## config.mk

```make
export PLATFORM = ihp-sg13g2
export DESIGN_NAME = vga_tile_scan
export DESIGN_NICKNAME = d
export VERILOG_FILES = /design/src/rtl/vga_tile_scan.sv
export SDC_FILE = /design/constraint.sdc
export NUM_CORES = 1
export LEC_CHECK = 0
export BUFFER_PORTS_ARGS = -buffer_cell sg13g2_buf_4
export CORE_MARGIN = 17
export CORE_UTILIZATION = 40
export CTS_BUF_LIST = sg13g2_buf_8
export DETAILED_ROUTE_END_ITERATION = 8
export PLACE_DENSITY = 0.61
export SETUP_SLACK_MARGIN = 0.2
export SYNTH_ARGS = -nofsm -noshare
export SYNTH_HDL_FRONTEND = slang
export SYNTH_SLANG_ARGS = --single-unit
```

## constraint.sdc

```tcl
create_clock -name i_clk -period 3.1 [get_ports i_clk]
set_input_delay 0.62 -clock i_clk [delete_from_list [all_inputs] [get_ports i_clk]]
set_output_delay 0.62 -clock i_clk [all_outputs]
set_load 0.01 [all_outputs]
```

## src/rtl/vga_tile_scan.sv

```systemverilog
// ============================================================================
// Module   : vga_tile_scan
// Purpose  : 640x480@60 raster timing with tile-coordinate outputs and
//            sync/active delayed to match downstream renderer latency.
// Revision : 1.0 - initial release
// ============================================================================
`default_nettype none
`timescale 1ns/1ps

module vga_tile_scan #(
  parameter int H_ACTIVE     = 640,
  parameter int H_FP         = 16,
  parameter int H_SYNC       = 96,
  parameter int H_BP         = 48,
  parameter int V_ACTIVE     = 480,
  parameter int V_FP         = 10,
  parameter int V_SYNC       = 2,
  parameter int V_BP         = 33,
  parameter int TILE_SHIFT   = 4,
  parameter int DRAW_LATENCY = 1
) (
  input  logic       i_clk,
  input  logic       i_rst_n,
  output logic [5:0] o_col,
  output logic [5:0] o_row,
  output logic       o_frame_start,
  output logic       o_active,
  output logic       o_hsync,
  output logic       o_vsync
);

  localparam logic [9:0] c_h_active   = 10'(H_ACTIVE);
  localparam logic [9:0] c_h_last     = 10'(H_ACTIVE + H_FP + H_SYNC + H_BP - 1);
  localparam logic [9:0] c_hs_start   = 10'(H_ACTIVE + H_FP);
  localparam logic [9:0] c_hs_end     = 10'(H_ACTIVE + H_FP + H_SYNC);
  localparam logic [9:0] c_v_active   = 10'(V_ACTIVE);
  localparam logic [9:0] c_v_last     = 10'(V_ACTIVE + V_FP + V_SYNC + V_BP - 1);
  localparam logic [9:0] c_vs_start   = 10'(V_ACTIVE + V_FP);
  localparam logic [9:0] c_vs_end     = 10'(V_ACTIVE + V_FP + V_SYNC);
  localparam logic [5:0] c_off_screen = 6'h3F;

  logic [9:0] h_cnt_q, h_cnt_d;
  logic [9:0] v_cnt_q, v_cnt_d;
  logic [5:0] col_q, col_d;
  logic [5:0] row_q, row_d;
  logic       frame_start_q, frame_start_d;
  logic       active_q, active_d;
  logic       hsync_q, hsync_d;
  logic       vsync_q, vsync_d;
  logic       w_h_vis;
  logic       w_v_vis;

  always_comb begin
    h_cnt_d       = h_cnt_q + 10'd1;
    v_cnt_d       = v_cnt_q;
    w_h_vis       = (h_cnt_q < c_h_active);
    w_v_vis       = (v_cnt_q < c_v_active);
    col_d         = c_off_screen;
    row_d         = c_off_screen;
    active_d      = w_h_vis && w_v_vis;
    hsync_d       = !((h_cnt_q >= c_hs_start) && (h_cnt_q < c_hs_end));
    vsync_d       = !((v_cnt_q >= c_vs_start) && (v_cnt_q < c_vs_end));
    frame_start_d = (h_cnt_q == 10'd0) && (v_cnt_q == 10'd0);

    if (h_cnt_q == c_h_last) begin
      h_cnt_d = 10'd0;
      v_cnt_d = (v_cnt_q == c_v_last) ? 10'd0 : v_cnt_q + 10'd1;
    end

    // Blanking on either axis parks both coordinates off the playfield.
    if (w_h_vis && w_v_vis) begin
      col_d = 6'(h_cnt_q >> TILE_SHIFT);
      row_d = 6'(v_cnt_q >> TILE_SHIFT);
    end
  end

  always_ff @(posedge i_clk or negedge i_rst_n) begin
    if (!i_rst_n) begin
      h_cnt_q       <= 10'd0;
      v_cnt_q       <= 10'd0;
      col_q         <= 6'd0;
      row_q         <= 6'd0;
      frame_start_q <= 1'b0;
      active_q      <= 1'b0;
      hsync_q       <= 1'b1;
      vsync_q       <= 1'b1;
    end else begin
      h_cnt_q       <= h_cnt_d;
      v_cnt_q       <= v_cnt_d;
      col_q         <= col_d;
      row_q         <= row_d;
      frame_start_q <= frame_start_d;
      active_q      <= active_d;
      hsync_q       <= hsync_d;
      vsync_q       <= vsync_d;
    end
  end

  assign o_col         = col_q;
  assign o_row         = row_q;
  assign o_frame_start = frame_start_q;

  generate
    if (DRAW_LATENCY == 0) begin : g_direct
      assign o_active = active_q;
      assign o_hsync  = hsync_q;
      assign o_vsync  = vsync_q;
    end else begin : g_delay
      logic [DRAW_LATENCY-1:0] act_dly_q;
      logic [DRAW_LATENCY-1:0] hs_dly_q;
      logic [DRAW_LATENCY-1:0] vs_dly_q;

      always_ff @(posedge i_clk or negedge i_rst_n) begin
        if (!i_rst_n) begin
          act_dly_q <= '0;
          hs_dly_q  <= '1;
          vs_dly_q  <= '1;
        end else begin
          act_dly_q[0] <= active_q;
          hs_dly_q[0]  <= hsync_q;
          vs_dly_q[0]  <= vsync_q;
          for (int i = 1; i < DRAW_LATENCY; i++) begin
            act_dly_q[i] <= act_dly_q[i-1];
            hs_dly_q[i]  <= hs_dly_q[i-1];
            vs_dly_q[i]  <= vs_dly_q[i-1];
          end
        end
      end

      assign o_active = act_dly_q[DRAW_LATENCY-1];
      assign o_hsync  = hs_dly_q[DRAW_LATENCY-1];
      assign o_vsync  = vs_dly_q[DRAW_LATENCY-1];
    end
  endgenerate

endmodule

`default_nettype wire
```

# After elaboration in Yosys (flattened, before gate mapping)
# Index checks and enable logic that the tools add are counted.
# totals
input_bits	2
latch_bits	0
ff_bits	39
rom_bits	0
output_inout_bits	16
ram_bits	0
memories	0
wordCells	33
# op_classes
n_reduce_logical	8
div_mod_pow	0
shifts	0
multipliers	0
add_sub_neg	2
muxes	4
bitwise_logic	0
eq_ne	2
n_lt_le_gt_ge	6
# ops
cell	n
adder 10 x 1 -> 10 bit, second input constant	2
== test 10 bit, second input constant	2
zero test 10 bit	2
less-than comparator 10 bit, second input constant	2
less-than comparator 10 x 9 -> 1 bit, second input constant	2
2-to-1 mux 10 bit	2
2-to-1 mux 6 bit	2
>= comparator 10 bit, second input constant	1
>= comparator 10 x 9 -> 1 bit, second input constant	1
logical AND 1 bit	4
zero test 1 bit	2

# Longest topological paths before layout
# Gate-level depths: netlist (run 1).
# depth
depth_word	3
ltp_mapped	6
mapped_depth_nobuf	4

# Worst setup path after synthesis (run 1)
# OpenSTA, ideal clock, no wires.
# synth_path
path_type	flip-flop to flip-flop
startpoint	register h_cnt_q[5]
endpoint	register v_cnt_q[8]
required_time_ns	2.977
setup_ns	0.123
slack_ns	2.068
t_arrival_ns	0.909
path_buffers	2
synth_period_minus_slack_ns	1.032
path_stages_with_launch	7
path_cell_list	dfrbpq_1 -> buf_16 -> nor3_2 -> and4_1 -> buf_8 -> nand4_1 -> xnor2_1
# synth_between
elab_chain_cells	1
# synth_lines
item	line	source
start, declared	42	logic [9:0] h_cnt_q, h_cnt_d;
start signal, assigned	88	h_cnt_q <= h_cnt_d;
== test 10 bit	65	if (h_cnt_q == c_h_last) begin
end signal, assigned	89	v_cnt_q <= v_cnt_d;
end, declared	43	logic [9:0] v_cnt_q, v_cnt_d;
# No other way between the ends.
# A chain may end at the register's enable or synchronous reset.

# Worst setup path in the final report (run 1)
# layout_path
startpoint	register h_cnt_q[8]
endpoint	register v_cnt_q[3]
# The elaborated chain is that of the path after synthesis.

==> impl_results.md, run 1 <==
- Avg Inst Size Synth: about 21 um^2
- Maxcap violations: 0
- Commonest non-fill, non-tap cell in the layout: dfrbpq_1
- Post-synth top area cell: dfrbpq_1
- FMAX: approximately 800 MHz
- GRT overflow: 0
- Vias: 1018
- Yosys Warn Count: 1
- Register area share after synthesis: between 60% and 70%
- DR pass1 iterations: 4
- DR vias/cell: a little under 6
- FP Rows: 22
- Maximum VDD drop: approximately 2600 uV
- Core area: just over 7000 um^2
- Fin. Hold Viols: 0
- Crit path depth: 6
- Outcome: complete, no violations
- CP max stage cell: dfrbpq_1
- Setup slack at placement: approximately 1.8 ns
- I/O Buffers: 17
- Critical Path Max Stage Delay: 0.24 ns
- CTS Buf Count: 9
- Slew margin rel.: approximately nine tenths
- Tot Pwr: around 1 mW
- Reg clk slew, reported paths: 0.03 ns
- CP bufs+invs: 2
- Post-DP HPWL: approximately 3000 um
- Tightest Pin Transition: around 0.23 ns
- Fill cells: between 400 and 500
- Final wirelength: slightly below 4000 um
- H-Tree Depth: 3
- Most frequent cells in the layout: 39 x dfrbpq_1, 17 x buf_4, 11 x xnor2_1, 11 x buf_1
- First-pass GRT wire length: ~6700 um
- Area contributors post-synth: dfrbpq_1 65%, xnor2_1 5.4%, or2_1 2.8%, nand3_1 2.5%, nand2_1 2.2%
- Max-fanout violation count: 0
- Die footprint: roughly 14000 um^2
- RSZ-0062 raised after global routing: no
- Clock Latency Late Sink: between 0.15 and 0.2 ns
- GP Congestion: 0.448
- Gate Count Post-Synth: between 100 and 150
- Worst setup path startpoint: h_cnt_q[8]
- Share of cells above drive strength 1: 16.3%
- Top cell type's share of synthesized area: 64.6%
- Total clock sinks: 39
- Critical Path, Cell by Cell: buf_1 -> and2_1 -> and4_1 -> buf_1 -> nand3_1 -> a21oi_1
- Metal3 usage: between 7 and 8%
- Syn_nets: 140
- Critical Path End: v_cnt_q[3]
- GRT busiest layer: Metal2
- Yosys cell types: 25
- Most used cell, CP: buf_1
- PostCTS Resize Cnt: 0
- CTS tree: done
- Drc violations: 0
- RR Startpoint: h_cnt_q[8]
- Vias in the first global route: about 1200
- Largest net degree at the start of global routing: 9
- Slack of the worst reg-to-reg path: approximately 1.9 ns
- Worst setup margin: ~1.9 ns
- Worst path arrival time: about 1.3 ns
- Startpoint types: register
- Post-synthesis register bit count: 39
- PwrDens: approximately 300 nW/um^2
- # setup viols final: 0
- End of the worst register-to-register path: v_cnt_q[3]
- Mapped cell area: about 3000 um^2
- Hold crit path type: reg -> reg
- Metal2 usage: between 10% and 20%
- FF-to-FF path depth: 6
- Die width: around 120 um
- CP required: 3.15 ns
- Setup_tns: 0 ns
- CTS root buf: buf_8
- Inserted tap cell count: 0
- Drt wl/cell: 23.1 um
- Clk_skew: roughly 0.0020 ns
- Clock Path Buffers: 2
- Hold-fix buffers, CTS: 0
- Antenna Violating Nets Remaining: 0
- Layout Nets: ~180
- WS Path Type: reg -> reg
- Metal4 usage: 0%
- Post-CTS setup buffers: 0
- Initial Util: 41.6%
- Initial antenna violation count: 0
- Final Critical Period: 1.23 ns
- ANT cells: 0
- CP delay by family, top: simple AND/OR/NAND/NOR gates
- DRT iter0 DRCs: 37
- Total track usage: roughly 4.4%
- Maximum fanout along the worst path: 6
- P_leak: about 250 nW
- Min-Delay Path Depth: 0
- Area Growth Syn to Fin: 15.1%
- Final Cycle Share: a little under 40%
- Max-slew violations: 0
- Worst Setup End Kind: register
- IO Pins: 18
- Die Span Y: approximately 120 um
metrics by stage:
step | hold slack, ns | utilization (%) | cell area, um^2 | cells
floorplan | 0.184 | - | 2960 | 138
global placement | 0.186 | 44.9 | 3190 | 162
detailed placement | 0.185 | 44.9 | 3190 | 162
CTS | 0.191 | 47.9 | 3410 | 172
global route | 0.197 | 47.9 | 3410 | 172
finish | 0.191 | 47.9 | 3410 | 172
power by group:
part | switching (mW) | internal [mW]
Combinational | 0.00635 | 0.00174
Sequential | 0 | 0.669
Clock | 0.122 | 0.213
worst min-delay path by stage:
stage / startpoint / endpoint / slack (ns)
detailed placement: active_q / o_active / 0.18
global route: vsync_q / o_vsync / 0.20
CTS: active_q / o_active / 0.19
floorplan: active_q / o_active / 0.18
global placement: hsync_q / o_hsync / 0.19
finish: active_q / o_active / 0.19
metal layers:
layer | wire (um) | part of all wire (%)
Metal5 | 0 | 0
Metal4 | 34 | 0.86
Metal3 | 1810 | 46
Metal2 | 2130 | 54
kinds of logic (layout without fill, tap and decap cells):
family                    count (synthesis)  count (layout)  share of synthesized area (%)
AOI/OAI and AO/OA                        10              10                           3.37
and+or+nand+nor                          66              66                           21.3
DFF                                      39              39                           64.6
buffers and inverters                    10              44                           4.41
xor gates and xnor gates                 13              13                           6.38
state kept, by name, summed over array words and instances, names as in the netlist, 6 cells and up:
register  flops
o_col         6
o_row         6
v_cnt_q      10
h_cnt_q      10
synth_stat cells:
cell / number
nor3_1: 5
or2_2: 1
a21o_1: 2
nand2b_1: 4
xnor2_1: 11
nand3_1: 8
xor2_1: 2
or2_1: 9
and3_1: 5
a21oi_1: 3
buf_4: 2
buf_16: 1
nand4_1: 6
buf_8: 1
and2_1: 5
nor2_1: 5
nand2_1: 9
nor4_1: 4
o21ai_1: 4
dfrbpq_1: 39
and4_1: 2
inv_1: 6
nor3_2: 1
a22oi_1: 1
nor2b_1: 2
area by class of cell:
cell class / count / area, um^2 / area share (%)
flip-flops and latches: 39 / 1910 / 56.1
inverters: 6 / 32.7 / 0.959
multi-input cells: 89 / 918 / 27.0
clock buffers: 9 / 212 / 6.23
repair buffers: 28 / 327 / 9.59
clock inverters: 1 / 5.44 / 0.160
No activity file was read; power rests on OpenSTA's default activity.
==> run 2, diff against run 1 <==
--- a/config.mk
+++ b/config.mk
@@ -10,7 +10,7 @@
 export CORE_UTILIZATION = 40
 export CTS_BUF_LIST = sg13g2_buf_8
 export DETAILED_ROUTE_END_ITERATION = 8
-export PLACE_DENSITY = 0.61
+export PLACE_DENSITY = 0.63
 export SETUP_SLACK_MARGIN = 0.2
 export SYNTH_ARGS = -nofsm -noshare
 export SYNTH_HDL_FRONTEND = slang
==> constraint.sdc (replaced) <==
create_clock -name i_clk -period 1.05 [get_ports i_clk]
set_input_delay 0.21 -clock i_clk [delete_from_list [all_inputs] [get_ports i_clk]]
set_output_delay 0.21 -clock i_clk [all_outputs]
set_load 0.01 [all_outputs]
==> impl_results.md, run 2 (synthesis results as in run 1) <==
- Outcome: complete, no violations
- Tightest Pin Transition: about 0.21 ns
- CP delay by family, top: simple AND/OR/NAND/NOR gates
- FP Rows: 22
- Initial Util: between 40% and 50%
- CTS root buf: buf_8
- Die Span Y: approximately 120 um
- Maximum fanout along the worst path: 7
- # setup viols final: 0
- Slew margin rel.: about nine tenths
- ANT cells: 0
- Clk_skew: 0.00314 ns
- Final Critical Period: roughly 1 ns
- CP bufs+invs: 1
- Metal4 wire length: 183 um
- Clock Path Buffers: 2
- Clock Latency Late Sink: between 0.15 and 0.2 ns
- Commonest non-fill, non-tap cell in the layout: dfrbpq_1
- CP required: about 1.1 ns
- Post-route Metal2 wirelength: 2750 um
- Vias in the first global route: around 1200
- Reg clk slew, reported paths: 0.03 ns
- Max-fanout violation count: 0
- First-pass GRT wire length: around 8000 um
- Setup_tns: 0 ns
- Most frequent cells in the layout: 33 x dfrbpq_1, 26 x buf_1, 18 x buf_4, 13 x buf_2
- PwrDens: 792 nW/um^2
- Highest routed layer: Metal4
- Share of cells above drive strength 1: between 30% and 40%
- DRT iter0 DRCs: 80
- Vias: ~1200
- Area of the multi-input gates: roughly 1000 um^2
- Final wirelength: just under 5000 um
- GRT overflow: 0
- Inserted tap cell count: 0
- Max-slew violations: 0
- Die width: approximately 120 um
- P_leak: about 230 nW
- IO Pins: 18
- Post-DP HPWL: ~3400 um
- CP max stage cell: and4_2
- Total track usage: roughly 5.1%
- Register area: 1920 um^2
- Fill cells: between 300 and 400
- Worst path arrival time: ~1.0 ns
- Setup slack at placement: about 0.0046 ns
- FMAX: between 1000 and 1500 MHz
- Critical Path, Cell by Cell: and4_1 -> and4_2 -> buf_8 -> nand3_1 -> a21oi_1
- Post-Layout Cell Count: between 200 and 250
- Drt wl/cell: roughly 23 um
- Core Util, Final: a little over half
- Worst setup margin: between 0.05 and 0.06 ns
- Hold crit path type: reg -> reg
- Placed insts: ~180
- RSZ-0062 raised after global routing: yes
- H-Tree Depth: 3
- Fin. Hold Viols: 0
- Initial antenna violation count: 0
- GP Congestion: roughly 0.45
- Total clock sinks: 39
- Largest net degree at the start of global routing: 9
- Drc violations: 0
- DR pass1 iterations: 4
- Final Cycle Share: ~95%
- Maximum VDD drop: ~4900 uV
- DR vias/cell: 5.61
- Top Registers: h_cnt_q (10), v_cnt_q (10)
- Critical Path Max Stage Delay: 0.24 ns
- Worst Setup End Kind: register
- CTS Buf Count: 9
- Metal3 WL: about 1900 um
- WS Path Type: reg -> reg
- Maxcap violations: 0
- Startpoint types: register
- Die footprint: 14400 um^2
- Slack of the worst reg-to-reg path: 0.06 ns
- CTS tree: done
- I/O Buffers: 17
- Core area: about 7100 um^2
- Layout Nets: just over 200
- Antenna Violating Nets Remaining: 0
- Area Growth Syn to Fin: 30.0%
==> run 2: changes by cell type in the layout (fill, tap and decap cells not counted), sizes merged <==
cell / delta
inv: +6
buf: +32
==> run 2: area by class of cell <==
class	instances	share of cell area (%)
Inverter	6	0.991
Clock inverter	7	0.991
Multi-Input combinational cell	89	25.9
Sequential cell	39	50.0
Timing Repair Buffer	60	16.6
Clock buffer	9	5.52
==> run 2: final timing paths <==
path / from / to / cells after the start
setup / recovery: h_cnt_q[3] / v_cnt_q[3] / 5
hold / removal: hsync_q / o_hsync / 0
setup reg to reg: h_cnt_q[3] / v_cnt_q[3] / 5
hold reg to reg: hsync_q / o_hsync / 0
max in group asynchronous: i_rst_n / h_cnt_q[1] / 3
min in group asynchronous: i_rst_n / h_cnt_q[4] / 1
==> run 2: metrics by stage <==
stage                     area [um^2]  power [mW]  hold slack, ns
after floorplan                  2970        1.99           0.184
after global placement           3320        2.02           0.184
after detailed placement         3320        2.02           0.185
after CTS                        3720        3.07           0.196
after global routing             3850        3.15           0.198
final                            3850        3.05           0.194
==> run 2: repair_timing <==
item / in CTS / in global routing
hold buffers: 0 / 0
setup buffers: 12 / 4
pin swaps: 12 / 8
cloned: 0 / 0
gates resized for setup: 16 / 20
setup endpoints to repair: 23 / 28
hold endpoints to repair: 0 / 0
==> run 2: worst reg2reg max path, stage by stage, from the launching register on <==
cell,delay [ns]
dfrbpq_1,0.18
and4_1,0.18
and4_2,0.24
buf_8,0.10
nand3_1,0.08
a21oi_1,0.08
==> run 2: report_power, final <==
group / switching, mW / total (mW) / internal [mW]
sequential: 0 / 1.98 / 1.98
clock: 0.394 / 1.04 / 0.649
combinational: 0.0201 / 0.0271 / 0.00697
total: 0.415 / 3.05 / 2.63
==> run 2: metal layers <==
layer,vias up,global-route usage [%]
Metal5,-,0
Metal3,23,7.65
Metal1,640,-
Metal2,516,13.5
Metal4,0,0.0995
==> run 3, diff against run 2 <==
--- a/config.mk
+++ b/config.mk
@@ -5,12 +5,12 @@
 export SDC_FILE = /design/constraint.sdc
 export NUM_CORES = 1
 export LEC_CHECK = 0
-export BUFFER_PORTS_ARGS = -buffer_cell sg13g2_buf_4
 export CORE_MARGIN = 17
-export CORE_UTILIZATION = 40
+export CORE_UTILIZATION = 55
 export CTS_BUF_LIST = sg13g2_buf_8
 export DETAILED_ROUTE_END_ITERATION = 8
-export PLACE_DENSITY = 0.63
+export DONT_BUFFER_PORTS = 1
+export PLACE_DENSITY = 0.79
 export SETUP_SLACK_MARGIN = 0.2
 export SYNTH_ARGS = -nofsm -noshare
 export SYNTH_HDL_FRONTEND = slang
==> impl_results.md, run 3 (synthesis results as in run 1) <==
- Outcome: complete, no violations
- CTS Buf Count: 9
- Layout Nets: 182
- Hold-fix buffers, CTS: 0
- FF-to-FF path depth: 5
- FMAX: 1000 MHz
- Startpoint types: register
- Vias: about 1200
- Total track usage: around 6.3%
- I/O Buffers: 0
- Metal3 WL: around 1900 um
- Worst path arrival time: around 1.1 ns
- CP required: 1.10 ns
- Antenna Violating Nets Remaining: 0
- GRT overflow: 0
- Final wirelength: between 4000 and 5000 um
- Clock Path Buffers: 2
- Max-slew violations: 0
- DR vias/cell: 6.43
- WHS: ~0.14 ns
- Setup slack at placement: roughly 0.0094 ns
- Metal4 wire length: 364 um
- End of the worst register-to-register path: v_cnt_q[9]
- Slew margin rel.: 91.9%
- Share of cells above drive strength 1: 24.9%
- Drc violations: 0
- RSZ-0062 raised after global routing: yes
- Fill cells: about 180
- ANT cells: 0
- PwrDens: about 850 nW/um^2
- Hold crit path type: in -> async
- Maxcap violations: 0
- Area Growth Syn to Fin: 19.9%
- Post-DP HPWL: about 2900 um
- Worst setup path startpoint: h_cnt_q[1]
- Fin. Hold Viols: 0
- Maximum VDD drop: ~9000 uV
- Worst Setup End Kind: register
- Largest net degree at the start of global routing: 40
- Final Cycle Share: between 90 and 100%
- Critical Path End: v_cnt_q[9]
- Slack of the worst reg-to-reg path: 0.05 ns
- Drt wl/cell: 26.4 um
- CTS root buf: buf_8
- First-pass GRT wire length: between 7000 and 8000 um
- RR Startpoint: h_cnt_q[1]
- Clk_skew: about 0.0043 ns
- Core area: ~5000 um^2
- Post-route Metal2 wirelength: between 2000 and 3000 um
- Inserted tap cell count: 0
- Die Span Y: 107 um
- Final Critical Period: about 1.0 ns
- Initial antenna violation count: 0
- FP Rows: 18
- IO Pins: 18
- Top Registers: h_cnt_q (10), v_cnt_q (10)
- Commonest non-fill, non-tap cell in the layout: dfrbpq_1
- Max-fanout violation count: 0
- Reg clk slew, reported paths: ~0.03 ns
- DR pass1 iterations: 4
- Total clock sinks: 39
- Maximum fanout along the worst path: 7
- Vias in the first global route: around 1100
- Worst setup margin: ~0.052 ns
- Tightest Pin Transition: around 0.20 ns
- Most frequent cells in the layout: 30 x dfrbpq_1, 23 x buf_1, 13 x inv_1, 13 x buf_8, 11 x xnor2_1
- CTS tree: done
- GP Congestion: between 0.4 and 0.5
- # setup viols final: 0
- Die footprint: approximately 12000 um^2
- Setup_tns: 0 ns
- DRT iter0 DRCs: 96
- P_leak: about 120 nW
- Clock Latency Late Sink: around 0.17 ns
- H-Tree Depth: 3
- Die width: 107 um
- Initial Util: 59.6%
- WS Path Type: reg -> reg
[run 3: changes by cell type in the layout (fill, tap and decap cells not counted), sizes merged]
cell,previous run,this run
buf,69,44
[run 3: repair_timing]
item,CTS,global route
resized for setup,18,16
setup buffers,14,4
pin swaps,15,16
endpoints found under the setup margin,22,30
[run 3: area by class of cell]
cell class / count / area (um^2) / share of cell area, %
inverter: 6 / 32.7 / 0.921
timing repair buffer: 35 / 334 / 9.41
clock inverter: 7 / 38.1 / 1.07
multi-input combinational: 89 / 1000 / 28.3
sequential: 39 / 1930 / 54.3
clock buffer: 9 / 212 / 5.98
[run 3: stage by stage]
stage,utilization (%),power (mW),cells,area [um^2]
5_1_grt,71.5,3.10,185,3550
3_5_place_dp,60.4,1.99,151,3000
6_report,71.5,3.03,185,3550
3_3_place_gp,60.4,1.99,151,3000
2_1_floorplan,-,1.99,138,2970
4_1_cts,69.1,3.04,181,3430
[run 3: routing by layer]
layer	global-route usage (%)	up-vias	share of wire, %
Metal5	0	-	0
Metal4	0.0852	0	7.5
Metal3	7.79	63	39
Metal2	18.7	537	54
Metal1	-	590	-
[run 3: how the worst min path moves through the flow]
stage,endpoint
after CTS,h_cnt_q[1]
final,h_cnt_q[0]
after floorplan,o_active
after global routing,h_cnt_q[0]
after detailed placement,o_active
after global placement,o_vsync
[run 3: critical path: stages (launching register included)]
cell      delay, ns
dfrbpq_2       0.18
and4_1         0.17
and4_2         0.25
buf_8          0.10
and3_1         0.13
nor3_2         0.04
[run 3: report_power, final]
group	switching, mW	internal [mW]	total [mW]
Sequential	0	1.98	1.98
Clock	0.400	0.649	1.05
Combinational	0	0	0.0000203
Total	0.400	2.63	3.03
